`src/rtl/lab_fun_sweep.sv`:
```
// Exhaustive truth-table sweeper: latches a function table and a reference table,
// walks every input vector once and accumulates minterm and mismatch statistics.
module lab_fun_sweep #(
    parameter int N = 4
) (
    input  logic              clk_i,
    input  logic              rst_n_i,
    input  logic              start_i,
    input  logic              step_mode_i,
    input  logic              step_i,
    input  logic [(1<<N)-1:0] tt_i,
    input  logic [(1<<N)-1:0] exp_i,
    output logic [N-1:0]      vec_out_o,
    output logic              f_out_o,
    output logic              valid_o,
    output logic              busy_o,
    output logic              done_o,
    output logic [N:0]        ones_cnt_o,
    output logic [N:0]        mism_cnt_o,
    output logic              fail_o,
    output logic [N-1:0]      first_fail_o
);
    localparam int DEPTH = 1 << N;

    typedef enum logic [1:0] {S_IDLE, S_RUN, S_DONE} state_t;

    state_t           state_q, state_d;
    logic [N-1:0]     idx_q, idx_d;
    logic [DEPTH-1:0] tt_q, tt_d;
    logic [DEPTH-1:0] exp_q, exp_d;
    logic             mode_q, mode_d;
    logic [N-1:0]     vec_q, vec_d;
    logic             f_q, f_d;
    logic             valid_q, valid_d;
    logic [N:0]       ones_q, ones_d;
    logic [N:0]       mism_q, mism_d;
    logic             fail_q, fail_d;
    logic [N-1:0]     ff_q, ff_d;

    logic adv;
    logic f_cur;
    logic miss_cur;

    always_ff @(posedge clk_i) begin
        if (!rst_n_i) begin
            state_q <= S_IDLE;
            idx_q   <= '0;
            tt_q    <= '0;
            exp_q   <= '0;
            mode_q  <= 1'b0;
            vec_q   <= '0;
            f_q     <= 1'b0;
            valid_q <= 1'b0;
            ones_q  <= '0;
            mism_q  <= '0;
            fail_q  <= 1'b0;
            ff_q    <= '0;
        end else begin
            state_q <= state_d;
            idx_q   <= idx_d;
            tt_q    <= tt_d;
            exp_q   <= exp_d;
            mode_q  <= mode_d;
            vec_q   <= vec_d;
            f_q     <= f_d;
            valid_q <= valid_d;
            ones_q  <= ones_d;
            mism_q  <= mism_d;
            fail_q  <= fail_d;
            ff_q    <= ff_d;
        end
    end

    always_comb begin
        state_d  = state_q;
        idx_d    = idx_q;
        tt_d     = tt_q;
        exp_d    = exp_q;
        mode_d   = mode_q;
        vec_d    = vec_q;
        f_d      = f_q;
        valid_d  = 1'b0;
        ones_d   = ones_q;
        mism_d   = mism_q;
        fail_d   = fail_q;
        ff_d     = ff_q;
        adv      = !mode_q || step_i;
        f_cur    = tt_q[idx_q];
        miss_cur = tt_q[idx_q] ^ exp_q[idx_q];

        case (state_q)
            S_IDLE, S_DONE: begin
                if (start_i) begin
                    tt_d    = tt_i;
                    exp_d   = exp_i;
                    mode_d  = step_mode_i;
                    idx_d   = '0;
                    ones_d  = '0;
                    mism_d  = '0;
                    fail_d  = 1'b0;
                    ff_d    = '0;
                    state_d = S_RUN;
                end
            end
            S_RUN: begin
                if (adv) begin
                    vec_d   = idx_q;
                    f_d     = f_cur;
                    valid_d = 1'b1;
                    ones_d  = ones_q + (N+1)'(f_cur);
                    if (miss_cur) begin
                        mism_d = mism_q + (N+1)'(1);
                        fail_d = 1'b1;
                        // Only the first mismatch of the sweep is recorded.
                        if (!fail_q) ff_d = idx_q;
                    end
                    if (idx_q == {N{1'b1}}) state_d = S_DONE;
                    else                    idx_d   = idx_q + N'(1);
                end
            end
            default: state_d = S_IDLE;
        endcase
    end

    always_comb begin
        vec_out_o    = vec_q;
        f_out_o      = f_q;
        valid_o      = valid_q;
        busy_o       = (state_q == S_RUN);
        done_o       = (state_q == S_DONE);
        ones_cnt_o   = ones_q;
        mism_cnt_o   = mism_q;
        fail_o       = fail_q;
        first_fail_o = ff_q;
    end

endmodule

```
`config.mk`:
```
export PLATFORM = ihp-sg13g2
export DESIGN_NAME = lab_fun_sweep
export DESIGN_NICKNAME = d
export VERILOG_FILES = /design/src/rtl/lab_fun_sweep.sv
export SDC_FILE = /design/constraint.sdc
export NUM_CORES = 1
export LEC_CHECK = 0
export BUFFER_PORTS_ARGS = -buffer_cell sg13g2_buf_2
export CORE_MARGIN = 17
export CORE_UTILIZATION = 40
export DETAILED_ROUTE_END_ITERATION = 8
export GPL_TIMING_DRIVEN = 0
export MAX_ROUTING_LAYER = Metal4
export PLACE_DENSITY = 0.73
export RECOVER_POWER = 25
export SLEW_MARGIN = 20
export SYNTH_ARGS = -nofsm -noshare
export SYNTH_HDL_FRONTEND = slang
export SYNTH_SLANG_ARGS = --single-unit
```
`constraint.sdc`:
```
create_clock -name clk_i -period 1.3 [get_ports clk_i]
set_clock_uncertainty 0.05 [all_clocks]
set_input_delay 0.195 -clock clk_i [delete_from_list [all_inputs] [get_ports clk_i]]
set_output_delay 0.195 -clock clk_i [all_outputs]
set_load 0.02 [all_outputs]
```
`ihp-sg13g2_excerpts/config.mk`:
```
# Excerpt of ihp-sg13g2/config.mk
# A value set with ?= is a default, which the design's own settings replace.
export DONT_USE_CELLS += \
sg13g2_lgcp_1 \
sg13g2_sighold \
sg13g2_slgcp_1 \
sg13g2_dfrbp_2
export MIN_ROUTING_LAYER    ?= Metal2
export MAX_ROUTING_LAYER    ?= Metal5
```
`ihp-sg13g2_excerpts/tech.lef`:
```
# Excerpt of ihp-sg13g2/lef/sg13g2_tech.lef
LAYER Metal2
  TYPE ROUTING ;
  DIRECTION VERTICAL ;
  PITCH 0.48 ;
  WIDTH 0.20 ;
END Metal2
LAYER Metal3
  TYPE ROUTING ;
  DIRECTION HORIZONTAL ;
  PITCH 0.42 ;
  WIDTH 0.20 ;
END Metal3
LAYER Metal4
  TYPE ROUTING ;
  DIRECTION VERTICAL ;
  PITCH 0.48 ;
  WIDTH 0.20 ;
END Metal4
LAYER Metal5
  TYPE ROUTING ;
  DIRECTION HORIZONTAL ;
  PITCH 0.42 ;
  WIDTH 0.20 ;
END Metal5
# Excerpt of ihp-sg13g2/lef/sg13g2_stdcell.lef
SITE CoreSite
  CLASS CORE ;
  SIZE 0.48 BY 3.78 ;
END CoreSite
```
`ihp-sg13g2_excerpts/setRC.tcl`:
```
# Excerpt of ihp-sg13g2/setRC.tcl
# kohm/um and pF/um, for estimates until the routed wires are extracted.
set_layer_rc -layer Metal2 -resistance 2.53519E-03 -capacitance 1.69121E-04
set_layer_rc -layer Metal3 -resistance 1.54329E-03 -capacitance 1.82832E-04
set_layer_rc -layer Metal4 -resistance 6.31424E-04 -capacitance 1.66454E-04
set_layer_rc -layer Metal5 -resistance 6.84051E-04 -capacitance 8.57431E-05
set_wire_rc -signal -resistance 2.07259E-03 -capacitance 1.73072E-04
set_wire_rc -clock -resistance 2.48603E-03 -capacitance 1.44812E-04
```
`ihp-sg13g2_excerpts/cells.lib`:
```
/* An excerpt, not the whole library; the values are those that the flow read. Cells: for some kinds
   of gate, the type with the most instances after synthesis. Some cells of the worst setup path
   after synthesis are included. Delay tables are given for some arcs of that path, cut to the rows
   and columns near its slews and loads. Where several tables fit an arc's edges, the slowest sets
   its delay; tables that set no delay on this path are left out. The other tables are samples, cut
   to their first index points. Everything else is left out. */
/* ihp-sg13g2/lib/sg13g2_stdcell_typ_1p20V_25C.lib */
library (sg13g2_stdcell_typ_1p20V_25C) {
  delay_model : table_lookup;
  capacitive_load_unit (1,pf);
  leakage_power_unit : "1pW";
  time_unit : "1ns";
  voltage_unit : "1V";
  nom_temperature : 25;
  nom_voltage : 1.2;
  operating_conditions (sg13g2_stdcell_typ_1p20V_25C) {
    process : 1;
    temperature : 25;
    voltage : 1.2;
  }
  lu_table_template (TIMING_DELAY_7x7ds1) {
    variable_1 : input_net_transition;
    variable_2 : total_output_net_capacitance;
  }
  power_lut_template (passive_POWER_7x1ds1) {
    variable_1 : input_transition_time;
  }
  cell (sg13g2_a21oi_1) {
    area : 9.072;
    cell_leakage_power : 114.477;
    pin (Y) {
      direction : "output";
      function : "!((A1*A2)+B1)";
    }
    pin (A1) {
      direction : "input";
      capacitance : 0.00301392;
      rise_capacitance : 0.00298592;
      fall_capacitance : 0.00304192;
    }
    pin (A2) {
      direction : "input";
      capacitance : 0.00304949;
      rise_capacitance : 0.00309582;
      fall_capacitance : 0.00300316;
    }
    pin (B1) {
      direction : "input";
      capacitance : 0.00287829;
      rise_capacitance : 0.0029488;
      fall_capacitance : 0.00280779;
    }
  }
  cell (sg13g2_a221oi_1) {
    area : 14.5152;
    pin (Y) {
      direction : "output";
      function : "!((A1*A2)+(B1*B2)+C1)";
      timing () {
        related_pin : "A2";
        timing_sense : negative_unate;
        timing_type : combinational;
        when : "(A1 * B1 * !B2 * !C1)";
        cell_rise (TIMING_DELAY_7x7ds1) {
          index_1 ("0.0186, 0.0966");
          index_2 ("0.001, 0.0234");
          values ( \
            "0.118621, 0.318279", \
            "0.148888, 0.349803" \
          );
        }
      }
    }
    pin (A1) {
      direction : "input";
      capacitance : 0.00296655;
      rise_capacitance : 0.00294125;
      fall_capacitance : 0.00299185;
    }
    pin (A2) {
      direction : "input";
      capacitance : 0.00300247;
      rise_capacitance : 0.00305076;
      fall_capacitance : 0.00295419;
    }
    pin (B1) {
      direction : "input";
      capacitance : 0.00292453;
      rise_capacitance : 0.00291621;
      fall_capacitance : 0.00293285;
    }
    pin (B2) {
      direction : "input";
      capacitance : 0.00302059;
      rise_capacitance : 0.00308525;
      fall_capacitance : 0.00295594;
    }
    pin (C1) {
      direction : "input";
      capacitance : 0.0028559;
      rise_capacitance : 0.00293337;
      fall_capacitance : 0.00277843;
    }
  }
  cell (sg13g2_buf_1) {
    area : 7.2576;
    cell_leakage_power : 110.317;
    pin (X) {
      direction : "output";
      function : "A";
    }
    pin (A) {
      direction : "input";
      capacitance : 0.00226339;
      rise_capacitance : 0.00229273;
      fall_capacitance : 0.00223405;
    }
  }
  cell (sg13g2_buf_16) {
    area : 45.36;
    pin (X) {
      direction : "output";
      function : "A";
      timing () {
        related_pin : "A";
        timing_sense : positive_unate;
        timing_type : combinational;
        cell_rise (TIMING_DELAY_7x7ds1) {
          index_1 ("0.0186, 0.0966");
          index_2 ("0.001, 0.3744");
          values ( \
            "0.0559696, 0.129942", \
            "0.09361, 0.168776" \
          );
        }
      }
    }
    pin (A) {
      direction : "input";
      capacitance : 0.0170499;
      rise_capacitance : 0.0173358;
      fall_capacitance : 0.016764;
    }
  }
  cell (sg13g2_dfrbpq_1) {
    area : 48.9888;
    cell_leakage_power : 510.516;
    pin (Q) {
      direction : "output";
      function : "IQ";
      timing () {
        related_pin : "CLK";
        timing_sense : non_unate;
        timing_type : rising_edge;
        cell_rise (TIMING_DELAY_7x7ds1) {
          index_1 ("0.0186, 0.0966");
          index_2 ("0.001, 0.0234");
          values ( \
            "0.156312, 0.221556", \
            "0.193883, 0.259702" \
          );
        }
      }
    }
    pin (CLK) {
      direction : "input";
      capacitance : 0.00276968;
      rise_capacitance : 0.00296935;
      fall_capacitance : 0.00253673;
      internal_power () {
        rise_power (passive_POWER_7x1ds1) {
          index_1 ("0.0186, 0.0966");
          values ( \
            "0.0110468, 0.0106605" \
          );
        }
      }
    }
    pin (D) {
      direction : "input";
      capacitance : 0.00141962;
      rise_capacitance : 0.00140953;
      fall_capacitance : 0.00142972;
    }
    pin (RESET_B) {
      direction : "input";
      capacitance : 0.00508666;
      rise_capacitance : 0.00509659;
      fall_capacitance : 0.00507838;
    }
    ff (IQ,IQN) {
      clear : "RESET_B'";
      clocked_on : "CLK";
      next_state : "D";
    }
  }
  cell (sg13g2_mux4_1) {
    area : 38.1024;
    pin (X) {
      direction : "output";
      function : "(A0*(!S0*!S1))+(A1*(S0*!S1))+(A2*(!S0*S1))+(A3*(S0*S1))";
      timing () {
        related_pin : "S0";
        timing_sense : negative_unate;
        timing_type : combinational;
        when : "(A2 * !A3 * S1)";
        cell_fall (TIMING_DELAY_7x7ds1) {
          index_1 ("0.0186, 0.0966");
          index_2 ("0.001, 0.0234");
          values ( \
            "0.194835, 0.275779", \
            "0.234428, 0.315231" \
          );
        }
      }
    }
    pin (A0) {
      direction : "input";
      capacitance : 0.0027824;
      rise_capacitance : 0.00282588;
      fall_capacitance : 0.00273892;
    }
    pin (A1) {
      direction : "input";
      capacitance : 0.00275974;
      rise_capacitance : 0.00280055;
      fall_capacitance : 0.00271894;
    }
    pin (A2) {
      direction : "input";
      capacitance : 0.00278105;
      rise_capacitance : 0.0028228;
      fall_capacitance : 0.0027393;
    }
    pin (A3) {
      direction : "input";
      capacitance : 0.00284281;
      rise_capacitance : 0.00288339;
      fall_capacitance : 0.00280222;
    }
    pin (S0) {
      direction : "input";
      capacitance : 0.00824878;
      rise_capacitance : 0.00983066;
      fall_capacitance : 0.0066669;
    }
    pin (S1) {
      direction : "input";
      capacitance : 0.00501805;
      rise_capacitance : 0.0050733;
      fall_capacitance : 0.0049628;
    }
  }
  cell (sg13g2_nand2_1) {
    area : 7.2576;
    cell_leakage_power : 81.2456;
    pin (Y) {
      direction : "output";
      function : "!(A*B)";
    }
    pin (A) {
      direction : "input";
      capacitance : 0.00288593;
      rise_capacitance : 0.00292764;
      fall_capacitance : 0.00284422;
    }
    pin (B) {
      direction : "input";
      capacitance : 0.00297812;
      rise_capacitance : 0.00309603;
      fall_capacitance : 0.0028602;
    }
  }
  cell (sg13g2_nor2_1) {
    area : 7.2576;
    cell_leakage_power : 82.9235;
    pin (Y) {
      direction : "output";
      function : "!(A+B)";
    }
    pin (A) {
      direction : "input";
      capacitance : 0.00304068;
      rise_capacitance : 0.00301218;
      fall_capacitance : 0.00306918;
    }
    pin (B) {
      direction : "input";
      capacitance : 0.00291906;
      rise_capacitance : 0.00299277;
      fall_capacitance : 0.00284534;
    }
  }
  cell (sg13g2_xor2_1) {
    area : 14.5152;
    pin (X) {
      direction : "output";
      function : "(A^B)";
      timing () {
        related_pin : "A";
        timing_sense : non_unate;
        timing_type : combinational;
        cell_rise (TIMING_DELAY_7x7ds1) {
          index_1 ("0.0186, 0.0966, 0.174");
          index_2 ("0.001, 0.0234");
          values ( \
            "0.0587262, 0.190667", \
            "0.0873396, 0.223767", \
            "0.10485, 0.25163" \
          );
        }
      }
    }
    pin (A) {
      direction : "input";
      capacitance : 0.00574527;
      rise_capacitance : 0.00581365;
      fall_capacitance : 0.00567688;
    }
    pin (B) {
      direction : "input";
      capacitance : 0.00513561;
      rise_capacitance : 0.00521677;
      fall_capacitance : 0.00505445;
    }
  }
}
```
Word-level counts from Yosys, hierarchy flattened
Index checks and enable logic that the tools add are counted.
{"block": "word_totals", "in_bits": 37, "output_inout_bits": 23, "wordCells": 66, "regBits": 60}
{"block": "classes", "muxes": 27, "addsub": 3, "n_reduce_logical": 13, "eq_ne": 9, "bitwise": 1, "magnitude_cmp": 1}
{"cell": "two-way mux 4 bit", "count": 6}
{"cell": "two-way mux 5 bit", "count": 4}
{"cell": "one-hot mux 5 bit (2 select lines)", "count": 2}
{"cell": "one-hot mux 4 bit (2 select lines)", "count": 2}
{"cell": "binary-select mux 1 bit (select 4 bit)", "count": 2}
{"cell": "AND reduction 4 bit", "count": 2}
{"cell": "two-way mux 1 bit", "count": 6}
{"cell": "two-way mux 2 bit", "count": 3}
{"cell": "!= test 2 x 1 -> 1 bit, second input constant", "count": 3}
{"cell": "!= test 2 bit, second input constant", "count": 3}
{"cell": "AND reduction 2 bit", "count": 3}
{"cell": "AND reduction 3 bit", "count": 2}
{"cell": "adder 5 x 1 -> 5 bit", "count": 1}
{"cell": "adder 5 x 1 -> 5 bit, second input constant", "count": 1}
{"cell": "< comparator 4 x 5 -> 1 bit, second input constant", "count": 1}
{"cell": "AND reduction 5 bit", "count": 1}
{"cell": "adder 4 x 1 -> 4 bit, second input constant", "count": 1}
{"cell": "equality test 4 bit, second input constant", "count": 1}
{"cell": "one-hot mux 2 bit (2 select lines)", "count": 1}
{"cell": "equality test 2 x 1 -> 1 bit, second input constant", "count": 1}
{"cell": "equality test 2 bit, second input constant", "count": 1}
{"cell": "logical NOT 2 bit", "count": 1}
{"cell": "one-hot mux 1 bit (2 select lines)", "count": 1}
{"cell": "nonzero test 2 bit", "count": 1}
{"cell": "4 further kinds", "count": 4}

Logic depth before layout (Yosys ltp)
{"block": "depth", "word_depth": 6, "ltp_mapped": 8}

Worst setup path before layout
No wires, ideal clock.
{"block": "synth_path", "path_type": "reg2reg", "from": "register idx_q[1]", "to": "register mism_q[2], in the netlist mism_cnt_o[2]", "path_slack_ns": -0.117, "period_less_slack_ns": 1.417, "stages_incl_launch_ff": 9, "t_arrival_ns": 1.225, "setup_time_ns": 0.141, "path_cell_list": "dfrbpq_1 > buf_16 > buf_16 > mux4_1 > mux2_2 > xor2_1 > mux2_2 > nand4_1 > a221oi_1"}
{"block": "synth_via", "elab_chain_cells": 5}
{"element": "start: declaration", "line_no": "28", "source": "logic [N-1:0] idx_q, idx_d;"}
{"element": "start signal: assignment", "line_no": "60", "source": "idx_q <= idx_d;"}
{"element": "binary-select mux 1 bit (select 4 bit)", "line_no": "89", "source": "miss_cur = tt_q[idx_q] ^ exp_q[idx_q];"}
{"element": "two-way mux 1 bit (implied by the code)", "line_no": "89"}
{"element": "XOR 1 bit *", "line_no": "89"}
{"element": "!= test 2 x 1 -> 1 bit (no line) *"}
{"element": "AND reduction 4 bit (no line) *"}
{"element": "end signal: assignment", "line_no": "68", "source": "mism_q <= mism_d;"}
{"element": "end: declaration", "line_no": "36", "source": "logic [N:0] mism_q, mism_d;"}
Every way passes the cells marked *; elsewhere a longest branch is shown, timed or not. The select of a mux whose other input is x is not followed.
A chain may end at the register's enable or synchronous reset.

Worst setup path in the final report
{"block": "layout_path", "from": "register idx_q[1]", "to": "register ff_q[0], in the netlist first_fail_o[0]"}
{"block": "layout_via", "elab_chain_cells": 5}
{"element": "binary-select mux 1 bit (select 4 bit)", "line_no": "89"}
{"element": "two-way mux 1 bit (implied by the code)", "line_no": "89"}
{"element": "XOR 1 bit *", "line_no": "89"}
{"element": "!= test 2 x 1 -> 1 bit (no line) *"}
{"element": "AND reduction 5 bit (no line) *"}
{"element": "end signal: assignment", "line_no": "57", "source": "ff_q <= '0;"}
{"element": "end signal: assignment", "line_no": "70", "source": "ff_q <= ff_d;"}
{"element": "end: declaration", "line_no": "38", "source": "logic [N-1:0] ff_q, ff_d;"}
Marked as above.

Cells and area after synthesis, for the excerpt's cell types
{"cell": "nand2_1", "count": 85, "area_um2": 616.9}
{"cell": "dfrbpq_1", "count": 60, "area_um2": 2939.3}
{"cell": "a21oi_1", "count": 50, "area_um2": 453.6}
{"cell": "buf_1", "count": 18, "area_um2": 130.6}
{"cell": "nor2_1", "count": 12, "area_um2": 87.1}
{"cell": "mux4_1", "count": 9, "area_um2": 342.9}
{"cell": "a221oi_1", "count": 5, "area_um2": 72.6}
{"cell": "xor2_1", "count": 4, "area_um2": 58.1}
{"cell": "buf_16", "count": 2, "area_um2": 90.7}
{"cell": "types not in the excerpt (21)", "count": 70, "area_um2": 741.9}
{"cell": "total", "count": 315, "area_um2": 5533.7}

Cell delays on the worst setup path before layout
No wires, ideal clock.
{"block": "synth_path_start", "path_type": "reg2reg", "launch_clock_arrival_ns": 0.0000}
{"cell": "dfrbpq_1", "arc": "CLK to Q", "edges": "rise to rise", "input_transition_ns": 0.0000, "fanout": 1, "load_pF": 0.0173, "arc_delay_ns": 0.1948, "t_out_ns": 0.1948}
{"cell": "buf_16", "arc": "A to X", "edges": "rise to rise", "input_transition_ns": 0.0798, "fanout": 4, "load_pF": 0.0468, "arc_delay_ns": 0.0947, "t_out_ns": 0.2896}
{"cell": "buf_16", "arc": "A to X", "edges": "rise to rise", "input_transition_ns": 0.0283, "fanout": 10, "load_pF": 0.0637, "arc_delay_ns": 0.0731, "t_out_ns": 0.3626}
{"cell": "mux4_1", "arc": "S0 to X", "edges": "rise to fall", "input_transition_ns": 0.0301, "fanout": 2, "load_pF": 0.0056, "arc_delay_ns": 0.2174, "t_out_ns": 0.5800}
{"cell": "mux2_2", "arc": "A1 to X", "edges": "fall to fall", "input_transition_ns": 0.0466, "fanout": 2, "load_pF": 0.0113, "arc_delay_ns": 0.1489, "t_out_ns": 0.7289}
{"cell": "xor2_1", "arc": "A to X", "edges": "fall to rise", "input_transition_ns": 0.0492, "fanout": 2, "load_pF": 0.0060, "arc_delay_ns": 0.0998, "t_out_ns": 0.8287}
{"cell": "mux2_2", "arc": "A1 to X", "edges": "rise to rise", "input_transition_ns": 0.0793, "fanout": 5, "load_pF": 0.0150, "arc_delay_ns": 0.1382, "t_out_ns": 0.9669}
{"cell": "nand4_1", "arc": "C to Y", "edges": "rise to fall", "input_transition_ns": 0.0530, "fanout": 1, "load_pF": 0.0030, "arc_delay_ns": 0.1062, "t_out_ns": 1.0731}
{"cell": "a221oi_1", "arc": "A2 to Y", "edges": "fall to rise", "input_transition_ns": 0.0958, "fanout": 1, "load_pF": 0.0014, "arc_delay_ns": 0.1523, "t_out_ns": 1.2254}
{"block": "synth_path_end", "t_arrival_ns": 1.2254, "required_ns": 1.1088, "path_slack_ns": -0.1165}

==> impl_metrics.json <==
{
  "status": "finished with violations",
  "violations": "fanout limit, setup timing",
  "ff2ff_path_depth": 8,
  "vias": 2741,
  "grt_use_metal3": 0.1107,
  "area_delta_synth_final_pct": 41.84,
  "crit_type": "reg2reg",
  "required_ns": 1.44,
  "end_kind": "flop",
  "core_area_um2": 13280,
  "htreeDepth": 4,
  "n_tap_cell": 0,
  "reg2reg_to": "first_fail_o[0]$_SDFFE_PN0P_",
  "rrSetupSlack_ns": -0.22,
  "r2r-start": "idx_q[1]$_SDFFE_PN0P_",
  "drive_gt1_frac": 0.1888,
  "place_area_um2": 6635,
  "place_inst": 452,
  "die_h_um": 151.6,
  "multiInputGateArea_um2": 2317,
  "dp_hpwl_mm": 9.082,
  "cts.sinks": 60,
  "worst_slew_pin_slew_ns": 0.2741,
  "startpoint_type": "flop",
  "slew_headroom": 0.8907,
  "cts_root_buffer": "buf_4",
  "synth_common_cells": "nand2_1, dfrbpq_1, a21oi_1",
  "syn-mean-instance-area_um2": 17.57,
  "antenna_found_initial": 0,
  "power_mw": 4.558,
  "grtUsageTotal": 0.1017,
  "start_util": 0.4167,
  "grt_pass1_wl_mm": 19.08,
  "drtIter0Drc": 136,
  "cts_tree": "done",
  "min_to": "first_fail_o[0]$_SDFFE_PN0P_",
  "metal4_usage": 0,
  "cap_violations": 0,
  "route.detailed.drc": 0,
  "cp_max_fo": 5,
  "yosys_warnings": 1,
  "place.gp.congestion": 0.6112,
  "synth_top_area_cell": "dfrbpq_1",
  "clock.fmax_mhz": 656.5,
  "hp-start": "rst_n_i",
  "ys_seq_area_frac": 0.5312,
  "netlist.area_leader.share": 0.5312,
  "drv_fanout": 1,
  "cts_buffers": 17,
  "slew_violations": 0,
  "period_share": 1.172,
  "grt_max_degree": 17,
  "ant_nets": 0,
  "synth_ff_type": "dfrbpq_1",
  "instances_no_fill": 519,
  "setup_viol": 14,
  "arrival_ns": 1.67,
  "top_usage_layer": "Metal2",
  "die_w_um": 151.6,
  "nNetsFinal": 554,
  "finalWorstSetupSlack_ns": -0.2233,
  "diodes": 0,
  "rows": 30,
  "gr-total-overflow": 0,
  "layout.cell_area.non_filler_um2": 7849,
  "min_path_type": "in2reg",
  "p_leak_nw": 389.4,
  "synth_area_um2": 5534,
  "whs_path_depth": 3,
  "synth.most_common_cell": "nand2_1",
  "synth_cell_types": 30,
  "portBuffers": 58,
  "grt_setup_unrepaired": "true",
  "peakVddDrop_mv": 6.932,
  "synth_seq_cells": 60,
  "period_needed_ns": 1.523,
  "cts.path.max_buffers": 2,
  "fillers": 720,
  "clk_pin_slew_ns": 0.03,
  "netlist_instances": 315,
  "viasPerCell": 5.281,
  "grt_use_metal2": 0.1914,
  "grt_pass1_vias": 2845,
  "hold_viol": 0,
  "seqCellArea_um2": 2943,
  "finish.utilization": 0.5910,
  "wl_per_cell_um": 23.08,
  "firstDrtPassIters": 4,
  "power.density_nw_per_um2": 580.7,
  "ios": 60,
  "insertion_delay_ns": 0.33,
  "die_area_um2": 22990,
  "yosys-top-cells-area": "dfrbpq_1, nand2_1, a21oi_1",
  "routed_wl_mm": 11.98
}
==> placed cells by master, fill, tap and decap left out, types with 3 or more instances in the layout <==
cell | synthesis | final
nand2_1 | 85 | 82
tiehi | 1 | 60
dfrbpq_1 | 60 | 58
buf_2 | 1 | 54
a21oi_1 | 50 | 49
buf_1 | 18 | 47
dlygate4sd3_1 | 0 | 33
buf_8 | 0 | 26
inv_1 | 8 | 12
nor2_1 | 12 | 12
mux4_1 | 9 | 9
nand3_1 | 9 | 9
o21ai_1 | 7 | 7
a22oi_1 | 6 | 6
mux2_2 | 5 | 5
a221oi_1 | 5 | 5
nor2b_1 | 4 | 4
nand2b_1 | 4 | 4
xor2_1 | 4 | 4
and2_1 | 5 | 4
nor3_1 | 3 | 3
nand2_2 | 0 | 3
and3_1 | 4 | 3
==> flip-flops by register name (all words and copies together) (netlist names) <==
signal        count
first_fail_o      4
exp_q            16
mode_q            1
valid_o           1
state_q           2
idx_q             4
mism_cnt_o        5
f_out_o           1
tt_q             16
vec_out_o         4
fail_o            1
ones_cnt_o        5
==> metal layers <==
layer	vias up	wire length, µm
Metal1	1486	-
Metal2	1190	6513
Metal3	65	5054
Metal4	0	409
Metal5	-	0
==> stage by stage <==
step	hold slack [ns]	setup TNS, ns	setup slack [ns]
2_1_floorplan	0.2272	-0.4749	-0.08571
3_3_place_gp	0.2366	-3.578	-0.2863
3_5_place_dp	0.2412	-11.54	-0.6022
4_1_cts	0.01710	-2.601	-0.2445
5_1_grt	0.01348	-3.833	-0.3541
6_report	0.02939	-2.363	-0.2233
==> critical path: stages (launching register included) <==
cell	delay, ns
dfrbpq_2	0.22
buf_16	0.09
buf_16	0.07
mux4_1	0.21
mux2_2	0.17
xor2_1	0.13
mux2_2	0.16
nand3b_1	0.16
o21ai_1	0.13
==> final cells by class <==
class / count / area share
Clock inverter: 4 / 0.002774
Tie cell: 60 / 0.05548
Multi-Input combinational cell: 224 / 0.2952
Timing Repair Buffer: 125 / 0.1833
Sequential cell: 60 / 0.3749
Inverter: 8 / 0.005548
Clock buffer: 17 / 0.04993
Buffer: 21 / 0.03282
==> power breakdown <==
group / switching [mW] / total (mW) / internal [mW]
logic: 0.226 / 0.470 / 0.245
registers: 0.0300 / 2.62 / 2.59
clock network: 0.532 / 1.47 / 0.934
==> kinds of logic (layout without fill, tap and decap cells) <==
kind of cell / Yosys count / in the layout / synth area share
DFF: 60 / 60 / 0.5312
and+or+nand+nor: 134 / 134 / 0.1964
muxes: 14 / 14 / 0.08000
other: 1 / 60 / 0.001312
xor gates and xnor gates: 6 / 6 / 0.01574
buffers and inverters: 30 / 175 / 0.05213
AOI/OAI and AO/OA: 70 / 70 / 0.1232
==> what timing repair did <==
item                       4_1_cts  5_1_grt
hold endpoints to repair        33        0
setup buffers                   10        4
hold buffers                    33        0
resized for setup               25       15
pin swaps                       11        5
setup endpoints to repair       38       48
==> worst max-delay path by stage <==
stage | start | end | slack [ns] | cells after the start
after floorplan | idx_q[1]$_SDFFE_PN0P_ | mism_cnt_o[0]$_SDFFE_PN0P_ | -0.09 | 8
after global placement | idx_q[2]$_SDFFE_PN0P_ | mism_cnt_o[0]$_SDFFE_PN0P_ | -0.29 | 8
after detailed placement | idx_q[1]$_SDFFE_PN0P_ | mism_cnt_o[0]$_SDFFE_PN0P_ | -0.60 | 9
after CTS | idx_q[1]$_SDFFE_PN0P_ | mism_cnt_o[2]$_SDFFE_PN0P_ | -0.24 | 9
after global routing | idx_q[1]$_SDFFE_PN0P_ | first_fail_o[0]$_SDFFE_PN0P_ | -0.35 | 8
final | idx_q[1]$_SDFFE_PN0P_ | first_fail_o[0]$_SDFFE_PN0P_ | -0.22 | 8
Note: power is estimated with default switching activity, not from simulation.
